<file path="src/rtl/core_general_pkg.sv">
// Shared core definitions: opcode field positions, memory size encodings,
// memory-stage FSM state constants and a misalignment helper.
package core_general_pkg;

  localparam int unsigned OPLEN = 12;

  // Memory-related fields of the decoded opcode vector
  localparam int unsigned MEM_RD_BIT     = 0;
  localparam int unsigned MEM_WR_BIT     = 1;
  localparam int unsigned MEM_SIZE_BIT_L = 2;
  localparam int unsigned MEM_SIZE_BIT_M = 3;
  localparam int unsigned MEM_UNS_BIT    = 4;

  localparam logic [1:0] MEM_SZ_B = 2'b00;
  localparam logic [1:0] MEM_SZ_H = 2'b01;
  localparam logic [1:0] MEM_SZ_W = 2'b10;

  // Memory-stage FSM states
  localparam logic [1:0] ST_IDLE   = 2'd0;
  localparam logic [1:0] ST_ACCESS = 2'd1;
  localparam logic [1:0] ST_DONE   = 2'd2;

  // Natural-alignment check; the unused size code 11 is treated as word
  function automatic logic mem_misaligned(input logic [1:0] size, input logic [1:0] addr_lo);
    case (size)
      MEM_SZ_B: return 1'b0;
      MEM_SZ_H: return addr_lo[0];
      default:  return addr_lo != 2'b00;
    endcase
  endfunction

endpackage

</file>
<file path="src/rtl/memory_access_mem_align.sv">
// Combinational data-bus alignment: store lane replication and byte enables,
// load lane extraction with sign/zero extension, and misalignment detection.
module mem_align
  import core_general_pkg::*;
#(
  parameter int unsigned XLEN = 32
) (
  input  logic [1:0]      addr_lo,
  input  logic [1:0]      size,
  input  logic            uns,
  input  logic [XLEN-1:0] store_data,
  input  logic [XLEN-1:0] rdata,
  output logic [3:0]      be_c,
  output logic [XLEN-1:0] wdata_c,
  output logic [XLEN-1:0] load_c,
  output logic            misalign_c
);

  logic [7:0]  byte_sel;
  logic [15:0] half_sel;

  // Store side: replicate the datum into every lane it may land in
  always_comb begin
    be_c    = 4'b1111;
    wdata_c = store_data;
    case (size)
      MEM_SZ_B: begin
        be_c    = 4'b0001 << addr_lo;
        wdata_c = XLEN'({4{store_data[7:0]}});
      end
      MEM_SZ_H: begin
        be_c    = addr_lo[1] ? 4'b1100 : 4'b0011;
        wdata_c = XLEN'({2{store_data[15:0]}});
      end
      default: begin
        be_c    = 4'b1111;
        wdata_c = store_data;
      end
    endcase
  end

  // Load side: pick the addressed lane, then extend to XLEN
  always_comb begin
    byte_sel = rdata[7:0];
    case (addr_lo)
      2'd1:    byte_sel = rdata[15:8];
      2'd2:    byte_sel = rdata[23:16];
      2'd3:    byte_sel = rdata[31:24];
      default: byte_sel = rdata[7:0];
    endcase
    half_sel = addr_lo[1] ? rdata[31:16] : rdata[15:0];
    case (size)
      MEM_SZ_B: load_c = {{(XLEN-8){byte_sel[7] & ~uns}}, byte_sel};
      MEM_SZ_H: load_c = {{(XLEN-16){half_sel[15] & ~uns}}, half_sel};
      default:  load_c = rdata;
    endcase
  end

  // Misalignment flag for the current size/offset
  always_comb begin
    misalign_c = mem_misaligned(size, addr_lo);
  end

endmodule

</file>
<file path="src/rtl/memory_access.sv">
// Memory stage: performs the load/store over the req/ack data bus and
// registers results for writeback. Optional bus watchdog enabled by
// defining MEM_BUS_TIMEOUT_EN (adds TIMEOUT_CYC and bus_fault_mw).
module memory_access
  import core_general_pkg::*;
#(
  parameter int unsigned XLEN = 32
`ifdef MEM_BUS_TIMEOUT_EN
  , parameter int unsigned TIMEOUT_CYC = 255
`endif
) (
  input  logic             clk,
  input  logic             rst_n,
  input  logic             phase_memory,
  input  logic [OPLEN-1:0] decoded_op_em,
  input  logic [4:0]       rdsel_em,
  input  logic [XLEN-1:0]  curr_pc_em,
  input  logic [XLEN-1:0]  alu_out_em,
  input  logic [XLEN-1:0]  rs2data_em,
  input  logic [XLEN-1:0]  csr_out_em,
  input  logic             jump_state_em,
  output logic             d_req,
  output logic             d_we,
  output logic [XLEN-1:0]  d_addr,
  output logic [3:0]       d_be,
  output logic [XLEN-1:0]  d_wdata,
  input  logic [XLEN-1:0]  d_rdata,
  input  logic             d_ack,
  output logic [OPLEN-1:0] decoded_op_mw,
  output logic [4:0]       rdsel_mw,
  output logic [XLEN-1:0]  curr_pc_mw,
  output logic [XLEN-1:0]  alu_out_mw,
  output logic [XLEN-1:0]  csr_out_mw,
  output logic             jump_state_mw,
  output logic [XLEN-1:0]  mem_out_mw,
  output logic             misalign_mw,
`ifdef MEM_BUS_TIMEOUT_EN
  output logic             bus_fault_mw,
`endif
  output logic             stall_memory
);

  logic [1:0]      state, state_next;
  logic            idle_c, entry_c;
  logic            sel_rd, sel_wr, sel_uns;
  logic [1:0]      sel_size, sel_addr_lo;
  logic            is_mem_c, access_c;
  logic [3:0]      be_c;
  logic [XLEN-1:0] wdata_c, load_c;
  logic            misalign_c;

  assign idle_c  = (state == ST_IDLE);
  assign entry_c = idle_c && phase_memory;

  // Alignment sees the live instruction at entry, the captured one afterwards
  assign sel_rd      = idle_c ? decoded_op_em[MEM_RD_BIT]  : decoded_op_mw[MEM_RD_BIT];
  assign sel_wr      = idle_c ? decoded_op_em[MEM_WR_BIT]  : decoded_op_mw[MEM_WR_BIT];
  assign sel_uns     = idle_c ? decoded_op_em[MEM_UNS_BIT] : decoded_op_mw[MEM_UNS_BIT];
  assign sel_size    = idle_c ? decoded_op_em[MEM_SIZE_BIT_M:MEM_SIZE_BIT_L]
                              : decoded_op_mw[MEM_SIZE_BIT_M:MEM_SIZE_BIT_L];
  assign sel_addr_lo = idle_c ? alu_out_em[1:0] : alu_out_mw[1:0];

  assign is_mem_c = sel_rd | sel_wr;
  assign access_c = is_mem_c & ~misalign_c;

  mem_align #(.XLEN(XLEN)) u_align (
    .addr_lo    (sel_addr_lo),
    .size       (sel_size),
    .uns        (sel_uns),
    .store_data (rs2data_em),
    .rdata      (d_rdata),
    .be_c       (be_c),
    .wdata_c    (wdata_c),
    .load_c     (load_c),
    .misalign_c (misalign_c)
  );

  // Stall is combinational so it already covers the phase entry cycle
  assign stall_memory = rst_n && ((entry_c && access_c) || (state == ST_ACCESS));

`ifdef MEM_BUS_TIMEOUT_EN
  logic [7:0] tmo_cnt;
  logic       tmo_hit_c;

  assign tmo_hit_c = (state == ST_ACCESS) && !d_ack && (tmo_cnt == 8'(TIMEOUT_CYC - 1));

  // Watchdog: counts cycles spent waiting in ACCESS
  always_ff @(posedge clk) begin
    if (!rst_n) begin
      tmo_cnt <= 8'd0;
    end else if (state != ST_ACCESS) begin
      tmo_cnt <= 8'd0;
    end else begin
      tmo_cnt <= tmo_cnt + 8'd1;
    end
  end
`endif

  // State register
  always_ff @(posedge clk) begin
    if (!rst_n) state <= ST_IDLE;
    else        state <= state_next;
  end

  // Next-state logic
  always_comb begin
    state_next = state;
    case (state)
      ST_IDLE: begin
        if (phase_memory) state_next = access_c ? ST_ACCESS : ST_DONE;
      end
      ST_ACCESS: begin
        if (d_ack) state_next = ST_DONE;
`ifdef MEM_BUS_TIMEOUT_EN
        else if (tmo_hit_c) state_next = ST_DONE;
`endif
      end
      ST_DONE: begin
        if (!phase_memory) state_next = ST_IDLE;
      end
      default: state_next = ST_IDLE;
    endcase
  end

  // Bus request and writeback-facing result registers
  always_ff @(posedge clk) begin
    if (!rst_n) begin
      d_req         <= 1'b0;
      d_we          <= 1'b0;
      d_addr        <= '0;
      d_be          <= 4'd0;
      d_wdata       <= '0;
      decoded_op_mw <= '0;
      rdsel_mw      <= 5'd0;
      curr_pc_mw    <= '0;
      alu_out_mw    <= '0;
      csr_out_mw    <= '0;
      jump_state_mw <= 1'b0;
      mem_out_mw    <= '0;
      misalign_mw   <= 1'b0;
`ifdef MEM_BUS_TIMEOUT_EN
      bus_fault_mw  <= 1'b0;
`endif
    end else begin
      d_req <= (state_next == ST_ACCESS);
      if (entry_c) begin
        decoded_op_mw <= decoded_op_em;
        rdsel_mw      <= (is_mem_c && misalign_c) ? 5'd0 : rdsel_em;
        curr_pc_mw    <= curr_pc_em;
        alu_out_mw    <= alu_out_em;
        csr_out_mw    <= csr_out_em;
        jump_state_mw <= jump_state_em;
        mem_out_mw    <= '0;
        misalign_mw   <= is_mem_c && misalign_c;
        d_we          <= sel_wr;
        d_addr        <= {alu_out_em[XLEN-1:2], 2'b00};
        d_be          <= be_c;
        d_wdata       <= wdata_c;
`ifdef MEM_BUS_TIMEOUT_EN
        bus_fault_mw  <= 1'b0;
`endif
      end
      if ((state == ST_ACCESS) && d_ack) begin
        mem_out_mw <= sel_rd ? load_c : '0;
      end
`ifdef MEM_BUS_TIMEOUT_EN
      if (tmo_hit_c) begin
        bus_fault_mw <= 1'b1;
        rdsel_mw     <= 5'd0;
        mem_out_mw   <= '0;
      end
`endif
    end
  end

endmodule
</file>
<file path="config.mk">
export PLATFORM = ihp-sg13g2
export DESIGN_NAME = memory_access
export DESIGN_NICKNAME = d
export VERILOG_FILES = /design/src/rtl/core_general_pkg.sv /design/src/rtl/memory_access_mem_align.sv /design/src/rtl/memory_access.sv
export SDC_FILE = /design/constraint.sdc
export NUM_CORES = 1
export LEC_CHECK = 0
export ABC_AREA = 1
export BUFFER_PORTS_ARGS = -buffer_cell sg13g2_buf_1
export CAP_MARGIN = 20
export CORE_MARGIN = 25
export CORE_UTILIZATION = 50
export CTS_CLUSTER_SIZE = 7
export DETAILED_ROUTE_END_ITERATION = 10
export GPL_ROUTABILITY_DRIVEN = 0
export PLACE_DENSITY = 0.93
export SLEW_MARGIN = 30
export SYNTH_ARGS = -nofsm -noshare
export SYNTH_HDL_FRONTEND = slang
export SYNTH_SLANG_ARGS = --single-unit
</file>
<file path="constraint.sdc">
create_clock -name clk -period 1.6 [get_ports clk]
set_input_delay 0.08 -clock clk [delete_from_list [all_inputs] [get_ports clk]]
set_output_delay 0.08 -clock clk [all_outputs]
set_load 0.01 [all_outputs]
</file>
Yosys cells after proc, flatten, opt, wreduce, memory -nomap -nowiden. Cells that the tools add are included.

Flip-flop bits (word level): 217. Bits of input ports: 182. Word-level logic and storage cells: 59.

Eq/ne operators: 7. Shifts and indexed selects: 1. Multiplexer cells: 21. Bitwise logic cells: 6. Reductions and logical operators: 10.

Operators by type and width (number): $pmux W32 S2 (2); $mux W32 (3); $pmux W8 S3 (1); $mux W16 (1); $mux W2 (6); $eq A2 B1 Y1 const B (4); $pmux W4 S2 (1); $eq A2 B2 Y1 const B (3); $pmux W2 S3 (1); $logic_and A1 B1 Y1 (5); $mux W5 (1); $logic_not A2 Y1 (2); $mux W4 (1); $reduce_bool A2 Y1 (2); $shl A1 B2 Y4 const A (1); $and A1 B1 Y1 (3); $mux W1 (3); $not A1 Y1 (2); $pmux W1 S2 (1); $logic_or A1 B1 Y1 (1); $or A1 B1 Y1 (1).

Depth between registers and ports, before layout. Gate-level depths: netlist of the first run.

Word-level depth: 10. Mapped depth: 15.

Cells and area by module. Synthesis of the first run repeated with hierarchy kept, for this count alone.

Cells, all modules: 1096. Area total of the unflattened synthesis: 16723.3 um^2.

By module, submodules not included: memory_access (times used 1, cells an instance 875, area an instance 14894.4 um^2, seq. area each 9111.9 um^2); mem_align (times used 1, cells an instance 221, area an instance 1828.9 um^2, seq. area each 0.0 um^2).

Least setup slack after synthesis of the first run. OpenSTA, ideal clock, no wires.

Kind: register -> register. From: reg state[0]. To: reg mem_out_mw[21]. Arrival: 1212 ps. Slack: 261 ps. Stages on the path, launching flop included: 15. Path buffers: 2. Period minus slack after synthesis: 1339 ps. Cell sequence: dfrbpq_1 -> inv_4 -> nand2_2 -> nand2_2 -> nand2_2 -> inv_8 -> nor2_2 -> buf_4 -> nand3_1 -> nand2_2 -> nand2_2 -> buf_8 -> nand3_1 -> nand2_2 -> a21oi_2.

Cells in the longest elaborated chain, start to end: 8. Elaborated cells on any way between the ends: 22.

Ends and longest elaborated chain: from (decl) (line memory_access.sv:43) `logic [1:0] state, state_next;`; from (signal assigned) (line memory_access.sv:102) `else state <= state_next;`; $logic_not A2 Y1 (line memory_access.sv:52) `assign idle_c = (state == ST_IDLE);`; $mux W2 (line memory_access.sv:61) `assign sel_addr_lo = idle_c ? alu_out_em[1:0] : alu_out_mw[1:0];`; $eq A2 B2 Y1 or $eq A2 B1 Y1 (tied branches) (line memory_access_mem_align.sv:45) `case (addr_lo)`; $pmux W8 S3 (line memory_access_mem_align.sv:45); $and A1 B1 Y1 (line memory_access_mem_align.sv:53) `MEM_SZ_B: load_c = {{(XLEN-8){byte_sel[7] & ~uns}}, byte_sel};`; $pmux W32 S2 (line memory_access_mem_align.sv:52) `case (size)`; $mux W32 (line memory_access.sv:164) `mem_out_mw <= sel_rd ? load_c : '0;`; $mux W32 (line memory_access.sv:163) `if ((state == ST_ACCESS) && d_ack) begin`; to (signal assigned) (line memory_access.sv:164); to (decl) (line memory_access.sv:35) `output logic [XLEN-1:0] mem_out_mw,`.

Several ways; a longest one is shown, not always the timed one. A chain may end at the register's enable or synchronous reset.

Worst setup path after layout of the first run.
From: reg state[1]. To: reg mem_out_mw[19].

Same word-level chain as after synthesis.

==> run metrics, run 1 <==
outcome=finished with violations; failing checks=max-fanout violations, negative setup slack; CP delay by family, top=simple AND/OR/NAND/NOR gates; Final Cycle Share=1.06; Clock Skews=roughly 0.011 ns; final wirelength=~65,000 um; vias per cell=between 6 and 7; Power Density=604 nW/um^2; top post-synthesis cells by area=dfrbpq_1, a21oi_1, o21ai_1; CP startpoint kind=flop; worst setup path class=reg -> reg; Final Hold Vio Count=0; critical path arrival=just under 2 ns; Initial Util=0.516; post-layout min period=1.70 ns; commonest cells after routing, fill and taps aside=buf_1, a21oi_1, tiehi; antenna violations before repair=0; Seq cells post-synth=approximately 190; leakage=between 600 and 700 nW; CP max stage delay=roughly 0.21 ns; post-synthesis sequential area ratio=0.568; Die X=approximately 230 um; synthesized area per cell=approximately 16 um^2; Worst Hold End=mem_out_mw[8]; DRT antenna net count=0; Max FO, Critical Path=8; Mapped Cells=between 1k and 1.5k; RSZ-0062 raised after global routing=yes; n_diodes=0; first-pass GRT wire length=roughly 90,000 um; cell area after layout=24,900 um^2; Max H-tree Level=5; Iter 0 DRT Violations=1,426; Max-slew headroom=0.840; vias in the first global route=10.7k; post-synth top area share=0.568; drt drc=0; die height=~230 um; area leader, netlist=dfrbpq_1; CTS tree=done; Worst Hold Depth=5; dpl ws=between 0.01 and 0.015 ns; core area=31,000 um^2; WL Metal3=approximately 25,000 um; worst r2r dst=mem_out_mw[19]; Tot GR Track Use=0.157; post-synth cell types=26; fin nets=2,034; Hold Startpoint=d_rdata[8]; commonest non-fill, non-tap cell in the layout=buf_1; CP bufs+invs=5; die footprint=roughly 52,000 um^2; drt wl/cell=around 35 um; worst setup margin=-0.102 ns; critical path endpoint category=flop; CTS root buffer=buf_8; CP cell instances=nor2_2 > nand2b_1 > nand2_2 > buf_8 > buf_16 > inv_8 > nor2_2 > nand2_2 > inv_4 > nand2_2 > nand2_2 > nand2_2 > buf_8 > nand3_1 > nand2_1 > a21oi_2; Tapcell Cnt=0; share of cells above drive strength 1=0.0776; Syn. warnings=1; clock-pin slew on the worst setup and hold paths=0.03 ns; Metal4 wire len=~11,000 um; Fin Setup TNS=-1.12 ns; Cell Area, Placed=slightly above 20,000 um^2; largest net degree at the start of global routing=17; final setup vio count=27; Max Fclk=588 MHz; FF-to-FF setup slack=-0.10 ns; cell mode on critical path=nand2_2; CTS max path bufs=3; pins over their slew limit=0; total clock sinks=roughly 190; Metal2 Wirelength=between 20,000 and 30,000 um; DP HPWL=between 30,000 and 40,000 um; tightest hold margin=approximately 0.039 ns; Max Cap Viol=0; peak supply drop=between 10 and 15 mV; Worst path slowest cell=dfrbpq_2; P&R area growth vs syn=55.4%; R2R depth=16; Slew @ Worst Pin=0.401 ns; iteration count of the initial detailed-routing pass=5; Num CTS Buffers=between 40 and 50; port bufs=between 300 and 400; I/O pin total=400; pins over their fanout limit=1; Worst-Skew Late Latency=about 0.38 ns; GRT overflow=0; reg2reg start=state[1]; via count=between 10k and 15k; total power=around 15 mW; Worst Hold Class=in -> reg; FP Rows=between 40 and 50; CP Data Required Time=between 1.5 and 2 ns; Post-Syn Area=approximately 16,000 um^2
[state kept, by name, summed over array words and instances, names as in the netlist]
register	cells
alu_out_mw	32
csr_out_mw	32
curr_pc_mw	32
d_be	4
d_wdata	32
d_we	1
decoded_op_mw	12
jump_state_mw	1
mem_out_mw	32
misalign_mw	1
rdsel_mw	5
state	2
[metrics by stage]
| step | instances | utilization |
|---|---|---|
| floorplan | 1200 | - |
| global placement | 1615 | 0.657 |
| detailed placement | 1615 | 0.657 |
| CTS | 1829 | 0.789 |
| global route | 1856 | 0.802 |
| finish | 1856 | 0.802 |
[routing by layer]
metal | share of wire | vias to the layer above | global-route usage
Metal1 | - | 4955 | -
Metal2 | 0.45 | 5335 | 0.399
Metal3 | 0.38 | 1203 | 0.209
Metal4 | 0.16 | 64 | 0.0436
Metal5 | 0.0041 | - | 0
[cells in the mapped netlist (all sizes together)]
cell	count
dfrbpq	186
nor3	2
nor2b	19
nor2	23
nand2b	4
nand2	132
buf	104
nand3	25
o21ai	156
tiehi	1
a21oi	201
tielo	1
a21o	2
and2	2
a22oi	27
inv	129
[worst reg2reg max path: stages (launching register included)]
cell      delay, ns
dfrbpq_2       0.21
nor2_2         0.13
nand2b_1       0.10
nand2_2        0.07
buf_8          0.09
buf_16         0.07
inv_8          0.02
nor2_2         0.10
nand2_2        0.14
inv_4          0.05
nand2_2        0.06
nand2_2        0.06
nand2_2        0.12
buf_8          0.13
nand3_1        0.05
nand2_1        0.09
a21oi_2        0.08
[cell type report]
cell class,count,area (um^2)
multi-input cells,593,5370
clock inverters,6,32.7
fillers,1040,6140
clock buffers,49,1500
repair buffers,705,6790
inverters,129,737
tie cells,188,1360
flip-flops and latches,186,9120
[worst max path at each step]
| stage | to | start | slack, ns | cells past startpoint |
|---|---|---|---|---|
| after floorplan | mem_out_mw[21] | state[0] | 0.26 | 14 |
| after global placement | csr_out_mw[10] | state[0] | 0.15 | 8 |
| after detailed placement | mem_out_mw[19] | state[0] | 0.01 | 13 |
| after CTS | stall_memory | state[0] | -0.03 | 10 |
| after global routing | mem_out_mw[19] | state[1] | -0.16 | 16 |
| final | mem_out_mw[19] | state[1] | -0.10 | 16 |
[power by group]
group / internal, mW / switching, mW
registers: 7.05 / 0.284
clock network: 2.98 / 1.60
logic: 1.16 / 1.97
[cell families after synthesis]
family	share of synthesized area
other	0.000906
DFF	0.568
buffers and inverters	0.0992
and+or+nand+nor	0.106
AOI/OAI and AO/OA	0.225
[repair_timing]
action	4_1_cts	5_1_grt
endpoints found under the hold margin	152	0
resized for setup	7	35
hold buffers	154	0
cloned	0	0
setup buffers	5	28
pin swaps	3	23
endpoints found under the setup margin	8	113
No activity file was read; power rests on OpenSTA's default activity.
==> inputs of run 2 (changes only) <==
--- a/config.mk
+++ b/config.mk
@@ -9,11 +9,11 @@
 export BUFFER_PORTS_ARGS = -buffer_cell sg13g2_buf_1
 export CAP_MARGIN = 20
 export CORE_MARGIN = 25
-export CORE_UTILIZATION = 50
+export CORE_UTILIZATION = 30
 export CTS_CLUSTER_SIZE = 7
 export DETAILED_ROUTE_END_ITERATION = 10
 export GPL_ROUTABILITY_DRIVEN = 0
-export PLACE_DENSITY = 0.93
+export PLACE_DENSITY = 0.64
 export SLEW_MARGIN = 30
 export SYNTH_ARGS = -nofsm -noshare
 export SYNTH_HDL_FRONTEND = slang
==> run 2 against run 1 <==
Net effect: the flow finishes with violations (max-fanout violations); combinational power down 7.7%; via count down 16%; first-iteration DRC count down 57%; sequential share of layout area about the same; worst hold slack worse by 0.012 ns; core utilization down 33 points; critical path depth down 7; register-to-register slack better by 0.16 ns; critical endpoint is now stall_memory; largest power group unchanged.
==> run metrics, run 2 (same netlist as run 1, synthesis figures left out) <==
combinational fraction of design power=0.196 (-0.012); critical path arrival=1.48 ns (-0.46 ns); CP max stage delay=0.20 ns (about the same); total power=14.7 mW (-2.1%); vias per cell=5.24 (-16%); Worst Hold End=d_wdata[22]; CP cell instances=nor2_2 > buf_1 > nor2b_1 > nor2_2 > o21ai_1 > nand2_2 > nand3_1 > a21oi_2 > buf_8; Worst Hold Depth=4 (-1); Reg area=9120 um^2 (unchanged); Slew @ Worst Pin=0.386 ns (-0.0149 ns); Iter 0 DRT Violations=608 (-57%); Die X=281 um (+23%); dpl ws=0.0462 ns (+0.0359 ns); P&R area growth vs syn=55.6%; Clock Skews=0.0124 ns (+0.00114 ns); worst setup margin=0.0378 ns (+0.140 ns); fill count=3,084 (+200%); Tot GR Track Use=0.0870 (-0.0696); CP startpoint kind=flop; pins over their fanout limit=1 (unchanged); Max Cap Viol=0 (unchanged); fin nets=2,039 (+0.25%); drt drc=0 (unchanged); cell area after layout=24,900 um^2 (+0.11%); I/O pin total=400 (unchanged); reg2reg start=state[1]; Final Hold Vio Count=0 (unchanged); leakage=1870 nW (+200%); final setup vio count=0 (-100%); sw frac=0.240 (-0.0165); final wirelength=53,400 um (-18%); DRT antenna net count=0 (unchanged); outcome=finished with violations; n_diodes=0 (unchanged); final core occ=0.477 (-0.325); peak supply drop=25.8 mV (+86%); RSZ-0062 raised after global routing=yes; antenna violations before repair=0 (unchanged); multi-input logic area=5360 um^2 (-0.24%); Power Density=591 nW/um^2 (-2.2%); pins over their slew limit=0 (unchanged); largest net degree at the start of global routing=17 (unchanged); via count=9,752 (-16%); worst r2r dst=mem_out_mw[31]; Max Fclk=640 MHz (+8.9%); Worst path slowest cell=dfrbpq_2; critical path endpoint category=primary output; share of cells above drive strength 1=0.0881 (+0.0105); R2R depth=15 (-1); CP Data Required Time=1.52 ns (-0.32 ns); commonest non-fill, non-tap cell in the layout=buf_1; CTS max path bufs=3 (unchanged); Max-slew headroom=0.846 (+0.00595); drt wl/cell=28.7 um (-19%); Hold Startpoint=rs2data_em[22]; Max H-tree Level=5 (unchanged); cell mode on critical path=nor2_2; first-pass GRT wire length=78,400 um (-12%); DP HPWL=41,800 um (+5.4%); FP Rows=60 (+30%); Initial Util=0.307 (-0.210); Worst-Skew Late Latency=0.38 ns (about the same); commonest cells after routing, fill and taps aside=buf_1, a21oi_1, tiehi; Final Cycle Share=0.976 (-0.0872); port bufs=397 (unchanged); Worst Hold Class=in -> reg; total clock sinks=186 (unchanged); GRT overflow=0 (unchanged); Max FO, Critical Path=7 (-1); Cell Area, Placed=20,600 um^2 (+0.98%); Tapcell Cnt=0 (unchanged); failing checks=max-fanout violations; Critical Path Start=state[1]; vias in the first global route=9,993 (-6.7%); internal power=11.2 mW (about the same); worst setup path class=reg -> out; CTS tree=done; CTS root buffer=buf_8; die height=281 um (+23%); FF-to-FF setup slack=0.06 ns (+0.16 ns); iteration count of the initial detailed-routing pass=5 (unchanged); core area=52,300 um^2 (+68%); Num CTS Buffers=49 (unchanged); clock-pin slew on the worst setup and hold paths=0.04 ns (about the same); Flop pwr share=0.494 (+0.007); P_sw=3.53 mW (-8.4%); die footprint=79,100 um^2 (+51%); post-layout min period=1.56 ns (-0.140 ns); Clock power frac=0.310 (+0.005)
## run 2: repair_timing
| item | 4_1_cts | 5_1_grt |
|---|---|---|
| pin swaps | 4 | 6 |
| setup buffers | 11 | 18 |
| endpoints found under the setup margin | 1 | 38 |
| resized for setup | 10 | 28 |
| endpoints found under the hold margin | 152 | 0 |
| hold buffers | 151 | 0 |
## run 2: worst max path at each step
| stage | endpoint | slack [ns] |
|---|---|---|
| 3_5_place_dp | mem_out_mw[14] | 0.05 |
| 5_1_grt | stall_memory | -0.09 |
| 2_1_floorplan | mem_out_mw[21] | 0.26 |
| 3_3_place_gp | mem_out_mw[30] | 0.1 |
| 4_1_cts | stall_memory | -0.008 |
| 6_report | stall_memory | 0.04 |
## run 2: power groups by stage
| stage | registers [mW] | logic (mW) | clock network, mW |
|---|---|---|---|
| global route | 7.31 | 3.20 | 4.82 |
| CTS | 7.27 | 2.77 | 4.64 |
| floorplan | 7.39 | 1.26 | 0 |
| global placement | 7.31 | 2.44 | 0 |
| finish | 7.27 | 2.89 | 4.56 |
| detailed placement | 7.32 | 2.47 | 0 |
## run 2: critical path, delay by kind of cell, from the launching register on
kind / cells / cell delay, ns
DFF: 1 / 0.20
buffers and inverters: 2 / 0.19
AOI/OAI and AO/OA: 2 / 0.23
and+or+nand+nor: 5 / 0.48
## run 2: per-layer routing
layer   routed length [um]  share of wire  vias to the layer above  track usage
Metal4                1800          0.034                        6      0.00224
Metal2               28500           0.53                     4533        0.218
Metal1                   -              -                     4968            -
Metal3               23100           0.43                      245        0.136
Metal5                  18        0.00034                        -            0
## run 2: per-stage QoR
step,hold WS [ns],std cells,TNS [ns]
3_3_place_gp,0.239,1626,0
4_1_cts,0.00320,1843,-0.00766
3_5_place_dp,0.242,1626,0
5_1_grt,0.0242,1861,-0.848
2_1_floorplan,0.179,1200,0
6_report,0.0267,1861,0
## run 2: final cells by class
type | count | share of cell area
inverter | 129 | 0.0297
tie | 188 | 0.0547
multi-input combinational | 593 | 0.215
clock buffer | 49 | 0.0603
clock inverter | 6 | 0.00131
sequential | 186 | 0.366
timing repair buffer | 710 | 0.274
==> inputs of run 3 (changes only) <==
--- a/config.mk
+++ b/config.mk
@@ -13,6 +13,7 @@
 export CTS_CLUSTER_SIZE = 7
 export DETAILED_ROUTE_END_ITERATION = 10
 export GPL_ROUTABILITY_DRIVEN = 0
+export HOLD_SLACK_MARGIN = 0.05
 export PLACE_DENSITY = 0.64
 export SLEW_MARGIN = 30
 export SYNTH_ARGS = -nofsm -noshare
==> run 3 against run 2 <==
Net effect: the flow still finishes with violations (max-fanout violations); clock power hardly changed; count of clock-buffer cells in the layout stayed put; global-route usage is 0.052 points higher; final cell count is 1.3% higher; clock skew is 0.00085 ns higher; core utilization is 0.83 points higher; die area stayed put; fmax is 1.0% lower; routed wire length is 0.94% higher; design area is 1.7% higher; flip-flop and latch count stayed put; first-iteration DRC count is 7.6% higher.
==> run metrics, run 3 (same netlist as run 1, synthesis figures left out) <==
outcome=finished with violations; failing checks=max-fanout violations; Die X=281 um (unchanged); P&R area growth vs syn=58.3%; CTS root buffer=buf_8; CP cell instances=buf_2 > inv_4 > nand2_2 > nor2_2 > buf_1 > buf_8 > nand3_1 > a21oi_2 > buf_8; Max Fclk=634 MHz (-1.0%); commonest non-fill, non-tap cell in the layout=buf_1; final wirelength=53,900 um (+0.94%); final core occ=0.486 (+0.00833); Tapcell Cnt=0 (unchanged); antenna violations before repair=0 (unchanged); FP Rows=60 (unchanged); drt drc=0 (unchanged); Num CTS Buffers=49 (unchanged); Tot GR Track Use=0.0875 (+0.000521); Initial Util=0.307 (unchanged); DP HPWL=41,800 um (unchanged); Power Density=583 nW/um^2 (-1.4%); Max H-tree Level=5 (unchanged); clock-pin slew on the worst setup and hold paths=0.04 ns (about the same); CP Data Required Time=1.52 ns (about the same); via count=9,871 (+1.2%); reg2reg start=state[1]; peak supply drop=25.4 mV (-1.5%); Max Cap Viol=0 (unchanged); vias in the first global route=10.1k (+0.85%); iteration count of the initial detailed-routing pass=5 (unchanged); die height=281 um (unchanged); port bufs=397 (unchanged); largest net degree at the start of global routing=17 (unchanged); DRT antenna net count=0 (unchanged); Hold Startpoint=d_rdata[12]; first-pass GRT wire length=78,900 um (+0.71%); total clock sinks=186 (unchanged); Final Cycle Share=0.986 (+0.0101); CTS max path bufs=3 (unchanged); share of cells above drive strength 1=0.0918 (+0.00365); Final Hold Vio Count=0 (unchanged); critical path arrival=1.50 ns (+0.02 ns); Fin Setup TNS=0 ns (unchanged); Worst path slowest cell=dfrbpq_2; fin cells=1,885 (+1.3%); final setup vio count=0 (unchanged); CP startpoint kind=flop; leakage=1860 nW (-0.90%); Max-slew headroom=0.845 (-0.00128); die footprint=79,100 um^2 (unchanged); drt wl/cell=28.6 um (-0.35%); CP bufs+invs=5 (+3); pins over their fanout limit=1 (unchanged); pins over their slew limit=0 (unchanged); RSZ-0062 raised after global routing=yes; CP delay by family, top=buffers and inverters; Slew @ Worst Pin=0.390 ns (+0.00322 ns); Iter 0 DRT Violations=654 (+7.6%); fin nets=2,063 (+1.2%); Max FO, Critical Path=8 (+1); Worst Hold Class=in -> reg; vias per cell=5.24 (about the same); critical path endpoint category=primary output; CP max stage delay=0.20 ns (about the same); core area=52,300 um^2 (unchanged); post-layout min period=1.58 ns (+0.0162 ns); commonest cells after routing, fill and taps aside=buf_1, a21oi_1, tiehi; Worst-Skew Late Latency=0.38 ns (about the same); worst setup path class=reg -> out; Clock Skews=0.0132 ns (+0.000846 ns); I/O pin total=400 (unchanged); n_diodes=0 (unchanged); GRT overflow=0 (unchanged); dpl cells=1,626 (unchanged); CTS tree=done; Critical Path Start=state[1]; cell mode on critical path=buf_8
## run 3: tightest hold or removal path: stages
cell and delay (ns):
buf_1 0.08, a22oi_1 0.10, nand2_1 0.06, nand2_1 0.04, a21oi_1 0.05
## run 3: cell type report
type	count	area [um^2]
clock buffer	49	1500
clock inverter	6	32.7
fill	3045	26900
inverter	129	740
multi-input combinational	593	5380
sequential	186	9120
tie	188	1360
timing repair buffer	734	7230
## run 3: through the flow
stage               hold WS, ns  cell area, um^2  power, mW  setup slack [ns]
floorplan                 0.179            17400       8.65             0.261
global placement          0.239            20600       9.75            0.0991
detailed placement        0.242            20600       9.79            0.0462
CTS                      0.0507            25100       14.7          -0.00766
global route             0.0719            25400       15.4           -0.0931
finish                   0.0674            25400       14.8            0.0216
## run 3: metal layers
metal / GRT usage / vias up / wire (um)
Metal5: 0 / - / 11
Metal1: - / 5022 / -
Metal2: 0.221 / 4578 / 28800
Metal3: 0.136 / 267 / 23200
Metal4: 0.00224 / 4 / 1880
## run 3: timing repair
item	4_1_cts	5_1_grt
pin swaps	4	6
resized for setup	10	37
hold endpoints to repair	176	0
endpoints found under the setup margin	1	38
setup buffers	11	18
hold buffers	175	0
## run 3: worst paths after layout
kind	cells after the start	to	slack [ns]
max	9	stall_memory	0.02
min	5	mem_out_mw[12]	0.07
max reg2reg	15	mem_out_mw[31]	0.05
min reg2reg	2	d_wdata[5]	0.29
## run 3: power breakdown
| group | internal (mW) | switching (mW) |
|---|---|---|
| clock network | 2.98 | 1.58 |
| logic | 1.21 | 1.73 |
| registers | 7.05 | 0.225 |
| total | 11.2 | 3.54 |
